## config.mk

```make
export PLATFORM = asap7
export DESIGN_NAME = vend_sequencer
export DESIGN_NICKNAME = d
export VERILOG_FILES = /design/src/rtl/vend_pkg.sv /design/src/rtl/vend_credit_reg.sv /design/src/rtl/vend_sequencer.sv
export SDC_FILE = /design/constraint.sdc
export NUM_CORES = 1
export LEC_CHECK = 0
export BUFFER_PORTS_ARGS = -buffer_cell BUFx2_ASAP7_75t_R
export CORE_MARGIN = 1.2
export CORE_UTILIZATION = 50
export CORNER = BC
export CTS_CLUSTER_DIAMETER = 30
export DETAILED_ROUTE_END_ITERATION = 8
export PLACE_DENSITY = 0.79
export RECOVER_POWER = 25
export SETUP_SLACK_MARGIN = 20.0
export SLEW_MARGIN = 20
export SYNTH_ARGS = -nofsm -noshare
export SYNTH_HDL_FRONTEND = slang
export SYNTH_HIERARCHICAL = 1
export SYNTH_MINIMUM_KEEP_SIZE = 0
export SYNTH_SLANG_ARGS = --single-unit
export TNS_END_PERCENT = 5
```

## constraint.sdc

```tcl
# times in ps, capacitances in fF
create_clock -name clk -period 1240 [get_ports clk]
set_input_delay 248 -clock clk [delete_from_list [all_inputs] [get_ports clk]]
set_output_delay 248 -clock clk [all_outputs]
set_load 1 [all_outputs]
```

## src/rtl/vend_pkg.sv

```systemverilog
// Shared types and constants for the vending machine sequencer:
// state encodings, coin codes and the coin value lookup.
package vend_pkg;

    typedef enum logic [3:0] {
        ST_IDLE    = 4'b0000,
        ST_COLLECT = 4'b0001,
        ST_VEND    = 4'b0010,
        ST_CHANGE  = 4'b0011,
        ST_REFUND  = 4'b0100
    } state_e;

    typedef enum logic [1:0] {
        COIN_5   = 2'b00,
        COIN_10  = 2'b01,
        COIN_25  = 2'b10,
        COIN_100 = 2'b11
    } coin_e;

    localparam int NICKEL = 5;

    function automatic logic [7:0] coin_value(input logic [1:0] code);
        logic [7:0] cents;
        cents = 8'd0;
        case (coin_e'(code))
            COIN_5:   cents = 8'd5;
            COIN_10:  cents = 8'd10;
            COIN_25:  cents = 8'd25;
            COIN_100: cents = 8'd100;
            default:  cents = 8'd0;
        endcase
        return cents;
    endfunction

endpackage

```

## src/rtl/vend_credit_reg.sv

```systemverilog
// Credit accumulator: adds accepted coins, subtracts the price or one nickel,
// and flags whether a coin would push credit past the ceiling.
module vend_credit_reg
    import vend_pkg::*;
#(
    parameter int PRICE      = 75,
    parameter int CREDIT_W   = 8,
    parameter int MAX_CREDIT = 200
) (
    input  logic                clk_i,
    input  logic                reset_i,
    input  logic                add_en_i,
    input  logic [7:0]          add_val_i,
    input  logic                sub_price_i,
    input  logic                sub_nickel_i,
    output logic                accept_o,
    output logic                zero_o,
    output logic [CREDIT_W-1:0] credit_o
);

    logic [CREDIT_W-1:0] credit_q, credit_d;
    logic [CREDIT_W:0]   sum;

    // One extra bit on the sum so the ceiling compare cannot overflow.
    always_comb begin
        sum      = {1'b0, credit_q} + (CREDIT_W+1)'(add_val_i);
        accept_o = (sum <= (CREDIT_W+1)'(MAX_CREDIT));
        credit_d = credit_q;
        if (add_en_i && accept_o) begin
            credit_d = sum[CREDIT_W-1:0];
        end else if (sub_price_i) begin
            credit_d = credit_q - CREDIT_W'(PRICE);
        end else if (sub_nickel_i) begin
            credit_d = credit_q - CREDIT_W'(NICKEL);
        end
    end

    always_ff @(negedge clk_i or posedge reset_i) begin
        if (reset_i) begin
            credit_q <= '0;
        end else begin
            credit_q <= credit_d;
        end
    end

    assign zero_o   = (credit_q == '0);
    assign credit_o = credit_q;

endmodule

```

## src/rtl/vend_sequencer.sv

```systemverilog
// Vending machine control FSM: collects coins, runs the dispenser handshake
// and pays out change or refunds one nickel per cycle.
module vend_sequencer
    import vend_pkg::*;
#(
    parameter int PRICE      = 75,
    parameter int CREDIT_W   = 8,
    parameter int MAX_CREDIT = 200
) (
    input  logic                clk,
    input  logic                reset,
    input  logic                coin_valid,
    input  logic [1:0]          coin_type,
    input  logic                select,
    input  logic                cancel,
    input  logic                vend_ack,
    output logic                vend_req,
    output logic                nickel_out,
    output logic                coin_reject,
    output logic [CREDIT_W-1:0] credit,
    output logic [3:0]          state,
    output logic                busy
);

    if ((PRICE % NICKEL) != 0 || PRICE > MAX_CREDIT) begin : g_bad_price
        $error("vend_sequencer: PRICE must be a multiple of 5 and not exceed MAX_CREDIT");
    end

    state_e state_q, state_d;
    logic   vend_req_q, vend_req_d;
    logic   nickel_q, nickel_d;
    logic   reject_q, reject_d;
    logic   busy_q, busy_d;
    logic   add_en, sub_price, sub_nickel, accept, zero;
    logic [7:0] add_val;

    vend_credit_reg #(
        .PRICE      (PRICE),
        .CREDIT_W   (CREDIT_W),
        .MAX_CREDIT (MAX_CREDIT)
    ) u_credit (
        .clk_i        (clk),
        .reset_i      (reset),
        .add_en_i     (add_en),
        .add_val_i    (add_val),
        .sub_price_i  (sub_price),
        .sub_nickel_i (sub_nickel),
        .accept_o     (accept),
        .zero_o       (zero),
        .credit_o     (credit)
    );

    always_comb begin
        state_d    = state_q;
        vend_req_d = 1'b0;
        nickel_d   = 1'b0;
        reject_d   = 1'b0;
        add_en     = 1'b0;
        sub_price  = 1'b0;
        sub_nickel = 1'b0;
        add_val    = coin_value(coin_type);
        case (state_q)
            ST_IDLE: begin
                if (coin_valid) begin
                    if (accept) begin
                        add_en  = 1'b1;
                        state_d = ST_COLLECT;
                    end else begin
                        reject_d = 1'b1;
                    end
                end
            end
            ST_COLLECT: begin
                if (cancel) begin
                    state_d  = ST_REFUND;
                    reject_d = coin_valid;
                end else if (coin_valid) begin
                    add_en   = accept;
                    reject_d = !accept;
                end else if (select && credit >= CREDIT_W'(PRICE)) begin
                    state_d    = ST_VEND;
                    vend_req_d = 1'b1;
                end
            end
            ST_VEND: begin
                reject_d = coin_valid;
                if (vend_ack) begin
                    sub_price = 1'b1;
                    state_d   = (credit == CREDIT_W'(PRICE)) ? ST_IDLE : ST_CHANGE;
                end else begin
                    vend_req_d = 1'b1;
                end
            end
            ST_CHANGE, ST_REFUND: begin
                reject_d = coin_valid;
                if (zero) begin
                    state_d = ST_IDLE;
                end else begin
                    sub_nickel = 1'b1;
                    nickel_d   = 1'b1;
                    if (credit == CREDIT_W'(NICKEL)) begin
                        state_d = ST_IDLE;
                    end
                end
            end
            // Corrupted encoding: give back whatever credit is held.
            default: begin
                reject_d = coin_valid;
                state_d  = zero ? ST_IDLE : ST_REFUND;
            end
        endcase
        busy_d = (state_d == ST_VEND) || (state_d == ST_CHANGE) || (state_d == ST_REFUND);
    end

    always_ff @(negedge clk or posedge reset) begin
        if (reset) begin
            state_q    <= ST_IDLE;
            vend_req_q <= 1'b0;
            nickel_q   <= 1'b0;
            reject_q   <= 1'b0;
            busy_q     <= 1'b0;
        end else begin
            state_q    <= state_d;
            vend_req_q <= vend_req_d;
            nickel_q   <= nickel_d;
            reject_q   <= reject_d;
            busy_q     <= busy_d;
        end
    end

    assign state       = state_q;
    assign vend_req    = vend_req_q;
    assign nickel_out  = nickel_q;
    assign coin_reject = reject_q;
    assign busy        = busy_q;

endmodule

```

## Word level (Yosys, flattened, before mapping)

Index checks and enable logic that the tools add are counted.

- Register bits after elaboration: 16
- Input port bits: 8
- Output and inout bits: 16

- Magnitude comparators: 2
- Add/sub/neg operators: 3
- Eq/ne operators: 12
- Reductions and logical operators: 10
- Muxes and demuxes: 34

Operators by type and width:

| operator | number |
|---|---|
| $mux W4 | 8 |
| $pmux W8 S4 | 1 |
| $mux W8 | 3 |
| $eq A4 B2 Y1 const B | 4 |
| $mux W1 | 16 |
| $pmux W4 S4 | 1 |
| $add A8 B8 Y9 | 1 |
| $le A9 B8 Y1 const B | 1 |
| $eq A4 B3 Y1 const B | 2 |
| $eq A8 B3 Y1 const B | 1 |
| $eq A8 B7 Y1 const B | 1 |
| $ge A8 B7 Y1 const B | 1 |
| $logic_not A8 Y1 | 1 |
| $sub A8 B3 Y8 const B | 1 |
| $sub A8 B7 Y8 const B | 1 |
| $pmux W1 S2 | 3 |
| $eq A2 B2 Y1 const B | 2 |
| $eq A4 B1 Y1 const B | 1 |
| $logic_not A4 Y1 | 1 |
| $mux W3 | 1 |
| $reduce_bool A3 Y1 | 1 |
| $eq A2 B1 Y1 const B | 1 |
| $logic_and A1 B1 Y1 | 2 |
| $logic_not A2 Y1 | 1 |
| other kinds (4) | 5 |

## Longest topological paths before layout

Gate-level depths: netlist of run 1.

- Word-level depth: 10
- Depth in mapped cells: 17
- Gate-level depth less buffers: 16

## Modules after synthesis

Netlist of run 1, hierarchy kept.

Modules (own cells, without submodules):

| module | area each (um^2) | seq. area each (um^2) | cells each | instances |
|---|---|---|---|---|
| vend_credit_reg | 17.846 | 3.033 | 138 | 1 |
| vend_sequencer | 8.034 | 2.654 | 66 | 1 |

==> results of run 1 <==
[metal layers]
layer	track usage, %	share of wire, %	vias to the layer above
M7	0	0	-
M6	0	0	0
M5	1.51	2.9	0
M4	2.27	8.2	18
M3	15.0	53	95
M2	13.6	36	1047
M1	-	-	771
[worst max path at each step]
stage	from	end	cells after the start
global route	coin_type[0]	u_credit/credit_o[0]	19
CTS	coin_type[0]	u_credit/credit_o[0]	19
finish	coin_type[0]	u_credit/credit_o[0]	19
detailed placement	coin_type[0]	u_credit/credit_o[0]	19
global placement	coin_type[0]	u_credit/credit_o[0]	19
floorplan	coin_type[0]	u_credit/credit_o[3]	17
[cell families (layout without fill, tap and decap cells)]
family	Yosys count	in the layout
other	3	19
XOR/XNOR	15	15
buffers and inverters	44	79
AND/OR/NAND/NOR	67	67
AO/OA/AOI/OAI	55	55
flip-flops	15	15
adder cells (fa/ha/maj)	5	5
[sequential cells by signal, summed over array words and instances, names as in the netlist]
register and flops:
state 3, nickel_out 1, u_credit/credit_o 8, vend_req 1, coin_reject 1, busy 1
[cell usage after synthesis (3+ instances only)]
master,number
OR2x2,7
AOI22x1,4
DFFASRHQNx1,15
XNOR2x2,12
NOR2x1,5
OAI21x1,3
AO211x2,3
AO22x1,3
AO21x1,12
NAND2x1,9
OA31x2,4
OR3x1,4
OA211x2,7
INVx1,31
BUFx6f,4
AND3x1,7
AND2x2,15
FAx1,3
OA21x2,8
AND4x1,7
AOI21x1,5
[worst max-delay path, delay by kind of cell]
family | cells | cell delay [ps]
simple gates | 7 | 156
compound gates | 5 | 96
buf+inv | 7 | 103
[power groups by stage]
stage | Clock (mW) | Combinational [mW] | Sequential, mW
2_1_floorplan | 0.00407 | 0.156 | 0.0383
3_3_place_gp | 0.00407 | 0.165 | 0.0470
3_5_place_dp | 0.00407 | 0.166 | 0.0471
4_1_cts | 0.0184 | 0.167 | 0.0468
5_1_grt | 0.0200 | 0.174 | 0.0476
6_report | 0.0183 | 0.166 | 0.0467
[placed cells by master, fill, tap and decap left out, types with 4 or more instances in the layout]
cell type,n
INVx1,43
AO21x1,12
OR2x2,7
XNOR2x2,12
OA31x2,4
AND2x2,15
TIELOx1,4
NOR2x1,5
AND3x1,7
AOI21x1,5
OA21x2,8
NAND2x1,9
DFFASRHQNx1,15
OR3x1,4
OA211x2,7
AOI22x1,4
AND4x1,7
TIEHIx1,15
BUFx2,25
[layout make-up]
cell class	instances	area, um^2
Clock buffer	3	0.219
Fill cell	307	20.2
Clock inverter	16	0.729
Tie cell	19	0.831
Timing Repair Buffer	25	1.87
Inverter	35	1.82
Tap cell	52	1.52
Sequential cell	15	5.69
Multi-Input combinational cell	142	17.2
==> results.json, run 1 <==
{
  "initial_core_util_pct": 51.7,
  "switching_share_pct": 46.1,
  "outcome": "finished clean",
  "htree_num_levels": 1,
  "holdPathEnd": "busy",
  "yosysSeqAreaShare_pct": 22.0,
  "grt_first_pass_wirelength_um": 790,
  "die_y_um": 9.59,
  "wirelength_m2_um": 175,
  "cts_inserted_buffers": 3,
  "required_ps": 655,
  "net_switching_power_uw": 107,
  "cp_max_fanout": 9,
  "final-setup-viol-count": 0,
  "fin_util_pct": 59.6,
  "r2r_start": "u_credit/credit_o[0]",
  "worstPathArrival_ps": 609,
  "power_report.internal_total_uw": 125,
  "reg2reg_depth": 16,
  "syn-mean-instance-area_um2": 0.127,
  "timing.max_slew.rel_slack_pct": 68.4,
  "power_uw": 232,
  "vias": 1931,
  "clock-skew-final_ps": 6.14,
  "grt_start_max_net_pins": 12,
  "leading_register_cell_type_out_of_synthesis": "DFFASRHQNx1",
  "cts_tree": "built",
  "source_to_sink_clock_delay_at_the_later_pin_of_the_worst_skew_pair_ps": 45,
  "synth-xor-area-share_pct": 9.35,
  "timing.critical_path.to_type": "register",
  "clockRootBuffer": "BUFx2",
  "synth_compound_gate_area_share_pct": 27.4,
  "hpwl_um": 409,
  "drt-initial-drc-count": 34,
  "number_of_flip_flops_and_latches_in_the_synthesized_netlist": 15,
  "wire_length_on_m3_um": 259,
  "post-cts-setup-buffer-count": 0,
  "synth_warnings": 33,
  "worstSetupPathType": "input port to register",
  "fin_hold_ws_ps": 69.7,
  "drt_drc_violations_left": 0,
  "io_buffer_count": 22,
  "pin_count": 24,
  "fp-row-count": 26,
  "synthDominantCellAreaShare_pct": 22.0,
  "totalWireLength_um": 490,
  "tns_ps": 0,
  "layout.cell_area.non_filler_um2": 29.8,
  "synth_top_cells_by_area": "DFFASRHQNx1, XNOR2x2, INVx1",
  "post_route_cells_drive_above_1_share_pct": 41.2,
  "average_wire_per_standard_cell_um": 1.60,
  "ant_nets": 0,
  "insertedDiodeCount": 0,
  "cell_breakdown_of_the_critical_path": "BUFx2 > INVx2 > NOR2x1 > OR2x2 > INVx1 > INVx1 > BUFx3 > OA21x2 > OA31x2 > OA21x2 > OR4x1 > AOI21x1 > AND4x1 > AND2x2 > INVx1 > AO211x2 > BUFx3 > AND3x1 > OR3x1",
  "worst_slack_ps": 46.4,
  "die_area_um2": 92.0,
  "grt_pass1_vias": 1796,
  "fp.coreArea_um2": 50.0,
  "synth_top_cell_by_area": "DFFASRHQNx1",
  "synthesis.instances": 204,
  "timing.max_cap.violations": 0,
  "clock-sinks": 15,
  "chipWidth_um": 9.59,
  "routed-wl-m4_um": 40,
  "vias_per_std_cell": 6.29,
  "globalplace.congestion": 0.525,
  "drt-pass1-iter-count": 2,
  "post_synth_instance_area_um2": 25.9,
  "worstHoldPathType": "register to register",
  "grt_overflow_total": 0,
  "ctsLongestPathBuffers": 2,
  "final_nets": 267,
  "hold_buffers": 0,
  "yosys.area_share.simple_pct": 26.2,
  "synth-adder-area-share_pct": 3.38,
  "setup.worst_path.start_class": "input port",
  "critical_path.most_common_cell": "INVx1",
  "final_hold_vios": 0,
  "worst_vdd_rail_ir_drop_mv": 1.63,
  "crit_path_max_incr_delay_ps": 32,
  "layout-area-overhead-vs-synth_pct": 15.3,
  "holdCritStartpoint": "state[1]",
  "dp_worst_setup_slack_ps": 9.39,
  "globalRouteTotalUtil_pct": 6.72,
  "timing_worst_slew_pin_value_ps": 101,
  "seq_power_share_pct": 20.2,
  "fin_cells": 307,
  "rsz0062_at_grt": "false",
  "cp_slowest_cell": "OR4x1",
  "synth_async_sr_flop_share_pct": 100,
  "timing_max_transition_violations_final": 0,
  "cts.repair.resized": 0,
  "netlist-cell-type-count": 47,
  "p_clk_share_pct": 7.9,
  "worst_r2r_endpoint": "u_credit/credit_o[0]",
  "worstHoldPathCells": 2,
  "place_inst": 290,
  "cellLeakagePower_nw": 17.1,
  "synth_comb_area_leader": "compound AO/OA/AOI/OAI gates",
  "detailed_place.area_um2": 29.0,
  "power_per_cell_area_nw_per_um2": 7760,
  "clkTransAtPathRegs_ps": 10,
  "worst-r2r-setup-slack_ps": 815,
  "p_comb_share_pct": 71.9
}
(Power assumes the default switching activity.)
==> run 2: changes to the inputs <==
clock period = 1150 ps   (was 1240 ps; I/O delays follow)
==> run 2 against run 1 <==
Against the previous run:
- sequential share of layout area shrank 0.16 points
- via count is 2.1% higher
- count of clock-buffer cells in the layout did not move
- worst setup slack worse by 6.2 ps
- global-route usage about the same
- combinational power rose by 8%
- first-iteration DRC count up 21%
- critical path type unchanged
- highest routed layer unchanged
- non-clock buffer count up 1
- largest cell class unchanged
- cell count grew 0.33%
- core utilization is 0.50 points higher
==> results.json, run 2 (synthesized netlist as in run 1, its figures left out) <==
{
  "outcome": "finished clean",
  "required_ps": 611,
  "final_nets": 268,
  "final_cell_mix": "INVx1, BUFx2, DFFASRHQNx1, TIEHIx1, AND2x2",
  "worst_slack_ps": 40.2,
  "place_inst": 291,
  "nFillCells": 273,
  "fp.coreArea_um2": 50.0,
  "globalplace.congestion": 0.527,
  "clock-skew-final_ps": 4.79,
  "ctsLongestPathBuffers": 2,
  "clock-sinks": 15,
  "die_area_um2": 92.0,
  "grt_first_pass_wirelength_um": 793,
  "io_buffer_count": 22,
  "largest_register_ffs": 8,
  "fp-row-count": 26,
  "initial_core_util_pct": 51.7,
  "insertedDiodeCount": 0,
  "power_per_cell_area_nw_per_um2": 8320,
  "chipWidth_um": 9.59,
  "post_route_cells_drive_above_1_share_pct": 42.6,
  "dp_worst_setup_slack_ps": 1.63,
  "worstHoldPathType": "register to register",
  "grt_start_max_net_pins": 12,
  "critPathLaunch": "coin_type[0]",
  "r2r_start": "u_credit/credit_o[0]",
  "final_hold_vios": 0,
  "drt-initial-drc-count": 41,
  "grt_overflow_total": 0,
  "clockRootBuffer": "BUFx2",
  "globalRouteTotalUtil_pct": 6.71,
  "cp_max_fanout": 11,
  "clkTransAtPathRegs_ps": 9,
  "die_y_um": 9.59,
  "timing_worst_slew_pin_value_ps": 102,
  "source_to_sink_clock_delay_at_the_later_pin_of_the_worst_skew_pair_ps": 44,
  "rsz0062_at_grt": "false",
  "timing.critical_path.to_type": "register",
  "hpwl_um": 402,
  "vias": 1971,
  "worstSetupPathType": "input port to register",
  "worst_vdd_rail_ir_drop_mv": 1.64,
  "cts_inserted_buffers": 3,
  "drt-pass1-iter-count": 4,
  "layout_commonest_cell": "INVx1",
  "totalWireLength_um": 489,
  "post-cts-setup-buffer-count": 0,
  "fin_util_pct": 60.1,
  "cts.repair.resized": 0,
  "htree_num_levels": 1,
  "vias_per_std_cell": 6.40,
  "timing.max_slew.rel_slack_pct": 68.1,
  "holdCritStartpoint": "state[2]",
  "final-setup-viol-count": 0,
  "hold_buffers": 0,
  "fin_cells": 308,
  "pin_count": 24,
  "cellLeakagePower_nw": 17.4,
  "timing_max_transition_violations_final": 0,
  "worstPathArrival_ps": 571,
  "timing.max_cap.violations": 0,
  "ant_nets": 0,
  "drt_drc_violations_left": 0,
  "cts_tree": "built",
  "setup.worst_path.start_class": "input port",
  "layout-area-overhead-vs-synth_pct": 16.3,
  "grt_pass1_vias": 1743,
  "tns_ps": 0,
  "average_wire_per_standard_cell_um": 1.59
}
-- run 2: cell types whose count changed in the layout (fill, tap and decap cells not counted), sizes merged --
cell	previous run	this run
BUF	28	29
-- run 2: metal layers --
| metal | wire [um] | GRT usage (%) |
|---|---|---|
| M2 | 172 | 13.9 |
| M3 | 257 | 14.2 |
| M4 | 41 | 2.63 |
| M5 | 17 | 1.75 |
| M6 | 0 | 0 |
| M7 | 0 | 0 |
-- run 2: power by group --
| group | switching, mW | internal [mW] | total [mW] | leakage [nW] |
|---|---|---|---|---|
| logic | 0.0842 | 0.0957 | 0.180 | 15.2 |
| registers | 0.0183 | 0.0324 | 0.0507 | 1.76 |
| clock network | 0.0128 | 0.00694 | 0.0197 | 0.424 |
-- run 2: final cells by class --
class,count,area [um^2],area share (%)
sequential,15,5.69,18.9
clock inverter,16,0.729,2.42
tie,19,0.831,2.76
multi-input combinational,142,17.3,57.5
clock buffer,3,0.219,0.727
inverter,35,1.87,6.20
timing repair buffer,26,1.95,6.49
tap,52,1.52,5.04
-- run 2: per-stage QoR --
stage	area (um^2)	power [mW]	hold WS [ps]
2_1_floorplan	26.8	0.214	62.4
3_3_place_gp	29.2	0.234	70.2
3_5_place_dp	29.2	0.235	71.0
4_1_cts	30.1	0.250	69.3
5_1_grt	30.1	0.261	70.9
6_report	30.1	0.250	70.9
-- run 2: path summary, 6_finish.rpt --
check	cells after the start	to	slack, ps
max	17	u_credit/credit_o[0]	40
min	2	coin_reject	71
max reg2reg	16	u_credit/credit_o[0]	728
min reg2reg	2	coin_reject	71
max in group asynchronous	2	u_credit/credit_o[2]	363
min in group asynchronous	2	state[1]	770
-- run 2: worst max-delay path, stage by stage --
cell and delay [ps]:
BUFx2 14, INVx3 9, AND2x4 16, OR2x2 19
XNOR2x2 30, OA21x2 14, OA211x2 29, OA211x2 25
OR4x1 30, AOI21x1 13, AND4x1 26, AND2x2 17
INVx1 6, AO211x2 31, BUFx3 24, AND3x1 13
OR3x1 19
==> run 3: changes to the inputs <==
GPL_TIMING_DRIVEN = 0   (was unset)
PLACE_DENSITY = 0.81   (was 0.79)
clock period = 970 ps   (was 1150 ps; I/O delays follow)
==> run 3 against run 2 <==
Against the previous run:
- via count is 3.8% higher
- sequential cell count stayed put
- clock skew is 0.56 ps lower
- cell count is 4.2% higher
- non-clock buffer count is 13 higher
- first-iteration DRC count is 7.3% lower
- core utilization is 4.4 points higher
- global-route usage is 0.48 points higher
- critical path type unchanged
==> results.json, run 3 (synthesized netlist as in run 1, its figures left out) <==
{
  "outcome": "finished clean",
  "cts_tree": "built",
  "timing_worst_slew_pin_value_ps": 63.5,
  "htree_num_levels": 1,
  "power_uw": 313,
  "worstHoldPathCells": 3,
  "clock-skew-final_ps": 4.23,
  "rsz0062_at_grt": "true",
  "grt_overflow_total": 0,
  "drt-pass1-iter-count": 3,
  "timing_max_transition_violations_final": 0,
  "reg2reg_depth": 17,
  "worstHoldPathType": "register to register",
  "clkTransAtPathRegs_ps": 9,
  "tns_ps": 0,
  "final_hold_vios": 0,
  "cp_max_fanout": 5,
  "worstSetupPathType": "input port to register",
  "drt_drc_violations_left": 0,
  "vias_per_std_cell": 6.37,
  "worstPathArrival_ps": 502,
  "clock-sinks": 15,
  "r2r_start": "u_credit/credit_o[0]",
  "place_inst": 294,
  "worst_r2r_endpoint": "u_credit/credit_o[3]",
  "final_nets": 281,
  "pin_count": 24,
  "drt-initial-drc-count": 38,
  "average_wire_per_standard_cell_um": 1.60,
  "fp.coreArea_um2": 50.0,
  "ctsLongestPathBuffers": 2,
  "timing.max_slew.rel_slack_pct": 80.2,
  "die_y_um": 9.59,
  "final_cell_mix": "INVx1, BUFx2, DFFASRHQNx1, TIEHIx1, AND2x2",
  "source_to_sink_clock_delay_at_the_later_pin_of_the_worst_skew_pair_ps": 43,
  "dp_worst_setup_slack_ps": -70.4,
  "layout_commonest_cell": "INVx1",
  "chipWidth_um": 9.59,
  "worst_vdd_rail_ir_drop_mv": 1.48,
  "globalRouteTotalUtil_pct": 7.19,
  "totalWireLength_um": 513,
  "required_ps": 511,
  "grt_pass1_vias": 1935,
  "io_buffer_count": 22,
  "cellLeakagePower_nw": 20.1,
  "ant_nets": 0,
  "die_area_um2": 92.0,
  "vias": 2046,
  "fp-row-count": 26,
  "initial_core_util_pct": 51.7,
  "post_route_cells_drive_above_1_share_pct": 45.7,
  "holdPathEnd": "busy",
  "grt_start_max_net_pins": 12,
  "timing.max_cap.violations": 0,
  "hpwl_um": 400,
  "timing.critical_path.to_type": "register",
  "hold_buffers": 0,
  "clockRootBuffer": "BUFx2",
  "power_per_cell_area_nw_per_um2": 9690,
  "worst_slack_ps": 8.38,
  "fin_cells": 321,
  "grt_first_pass_wirelength_um": 843,
  "cts_inserted_buffers": 3,
  "worst-r2r-setup-slack_ps": 568,
  "insertedDiodeCount": 0,
  "holdCritStartpoint": "state[1]",
  "layout-area-overhead-vs-synth_pct": 24.7,
  "largest_register_ffs": 8,
  "setup.worst_path.start_class": "input port",
  "globalplace.congestion": 0.531,
  "final-setup-viol-count": 0
}
==> run 3: cell count changes in the layout (fill, tap and decap cells not counted) <==
cell,delta
AND2x2,-1
AND2x4,+1
BUFx12f,+2
BUFx2,+2
BUFx3,+5
BUFx4,+1
BUFx6f,+3
CKINVDCx16,+1
INVx1,-1
OR2x2,-1
OR2x6,+1
==> run 3: report_power, final <==
group          total, mW  switching (mW)  leakage [nW]  internal [mW]
Combinational      0.239           0.113          17.9          0.126
Sequential        0.0508          0.0124          1.76         0.0384
Clock             0.0227          0.0146         0.424        0.00818
==> run 3: metal layers <==
metal / share of wire (%) / track usage [%] / wire length, um / vias to the layer above
M7: 0 / 0 / 0 / -
M6: 0 / 0 / 0 / 0
M5: 4.1 / 2.74 / 21 / 0
M4: 8.0 / 1.68 / 41 / 29
M3: 53 / 15.4 / 271 / 111
M2: 35 / 14.9 / 180 / 1108
M1: - / - / - / 798
==> run 3: worst max-delay path, stage by stage <==
cell and delay (ps):
BUFx12f 12, CKINVDCx16 6, NOR2x2 10, FAx1 29, XNOR2x1 22, XNOR2x2 28
OR3x2 23, OA21x2 13, OR4x1 31, AOI21x1 13, AND4x1 25, AND2x2 18
INVx2 5, AO211x2 23, BUFx12f 17, NAND2x2 6, OA31x2 20
==> run 3: area by class of cell <==
cell class,count,area [um^2]
multi-input cells,142,17.4
clock inverters,16,0.729
plain buffers,7,0.919
clock buffers,3,0.219
fillers,273,17.8
inverters,35,2.26
well taps,52,1.52
tie cells,19,0.831
flip-flops and latches,15,5.69
repair buffers,32,2.68
==> run 3: worst max path at each step <==
| stage | endpoint | cells after the start | slack [ps] | startpoint |
|---|---|---|---|---|
| floorplan | u_credit/credit_o[3] | 16 | -23 | coin_type[0] |
| global placement | u_credit/credit_o[3] | 17 | -69 | coin_type[0] |
| detailed placement | u_credit/credit_o[3] | 17 | -70 | coin_type[0] |
| CTS | u_credit/credit_o[3] | 17 | 12 | coin_type[0] |
| global route | u_credit/credit_o[3] | 17 | 2 | coin_type[0] |
| finish | u_credit/credit_o[3] | 17 | 8 | coin_type[0] |
==> run 3: repair_timing <==
action,4_1_cts,5_1_grt
cloned,1,0
setup buffers,7,2
resized for setup,5,1
endpoints found under the setup margin,8,7
pin swaps,7,5
==> run 3: metrics by stage <==
stage | util (%) | hold WS, ps | area [um^2]
2_1_floorplan | - | 62.5 | 27.2
3_3_place_gp | 60.6 | 64.5 | 30.3
3_5_place_dp | 60.6 | 64.5 | 30.3
4_1_cts | 64.3 | 64.9 | 32.2
5_1_grt | 64.5 | 67.7 | 32.3
6_report | 64.5 | 65.3 | 32.3
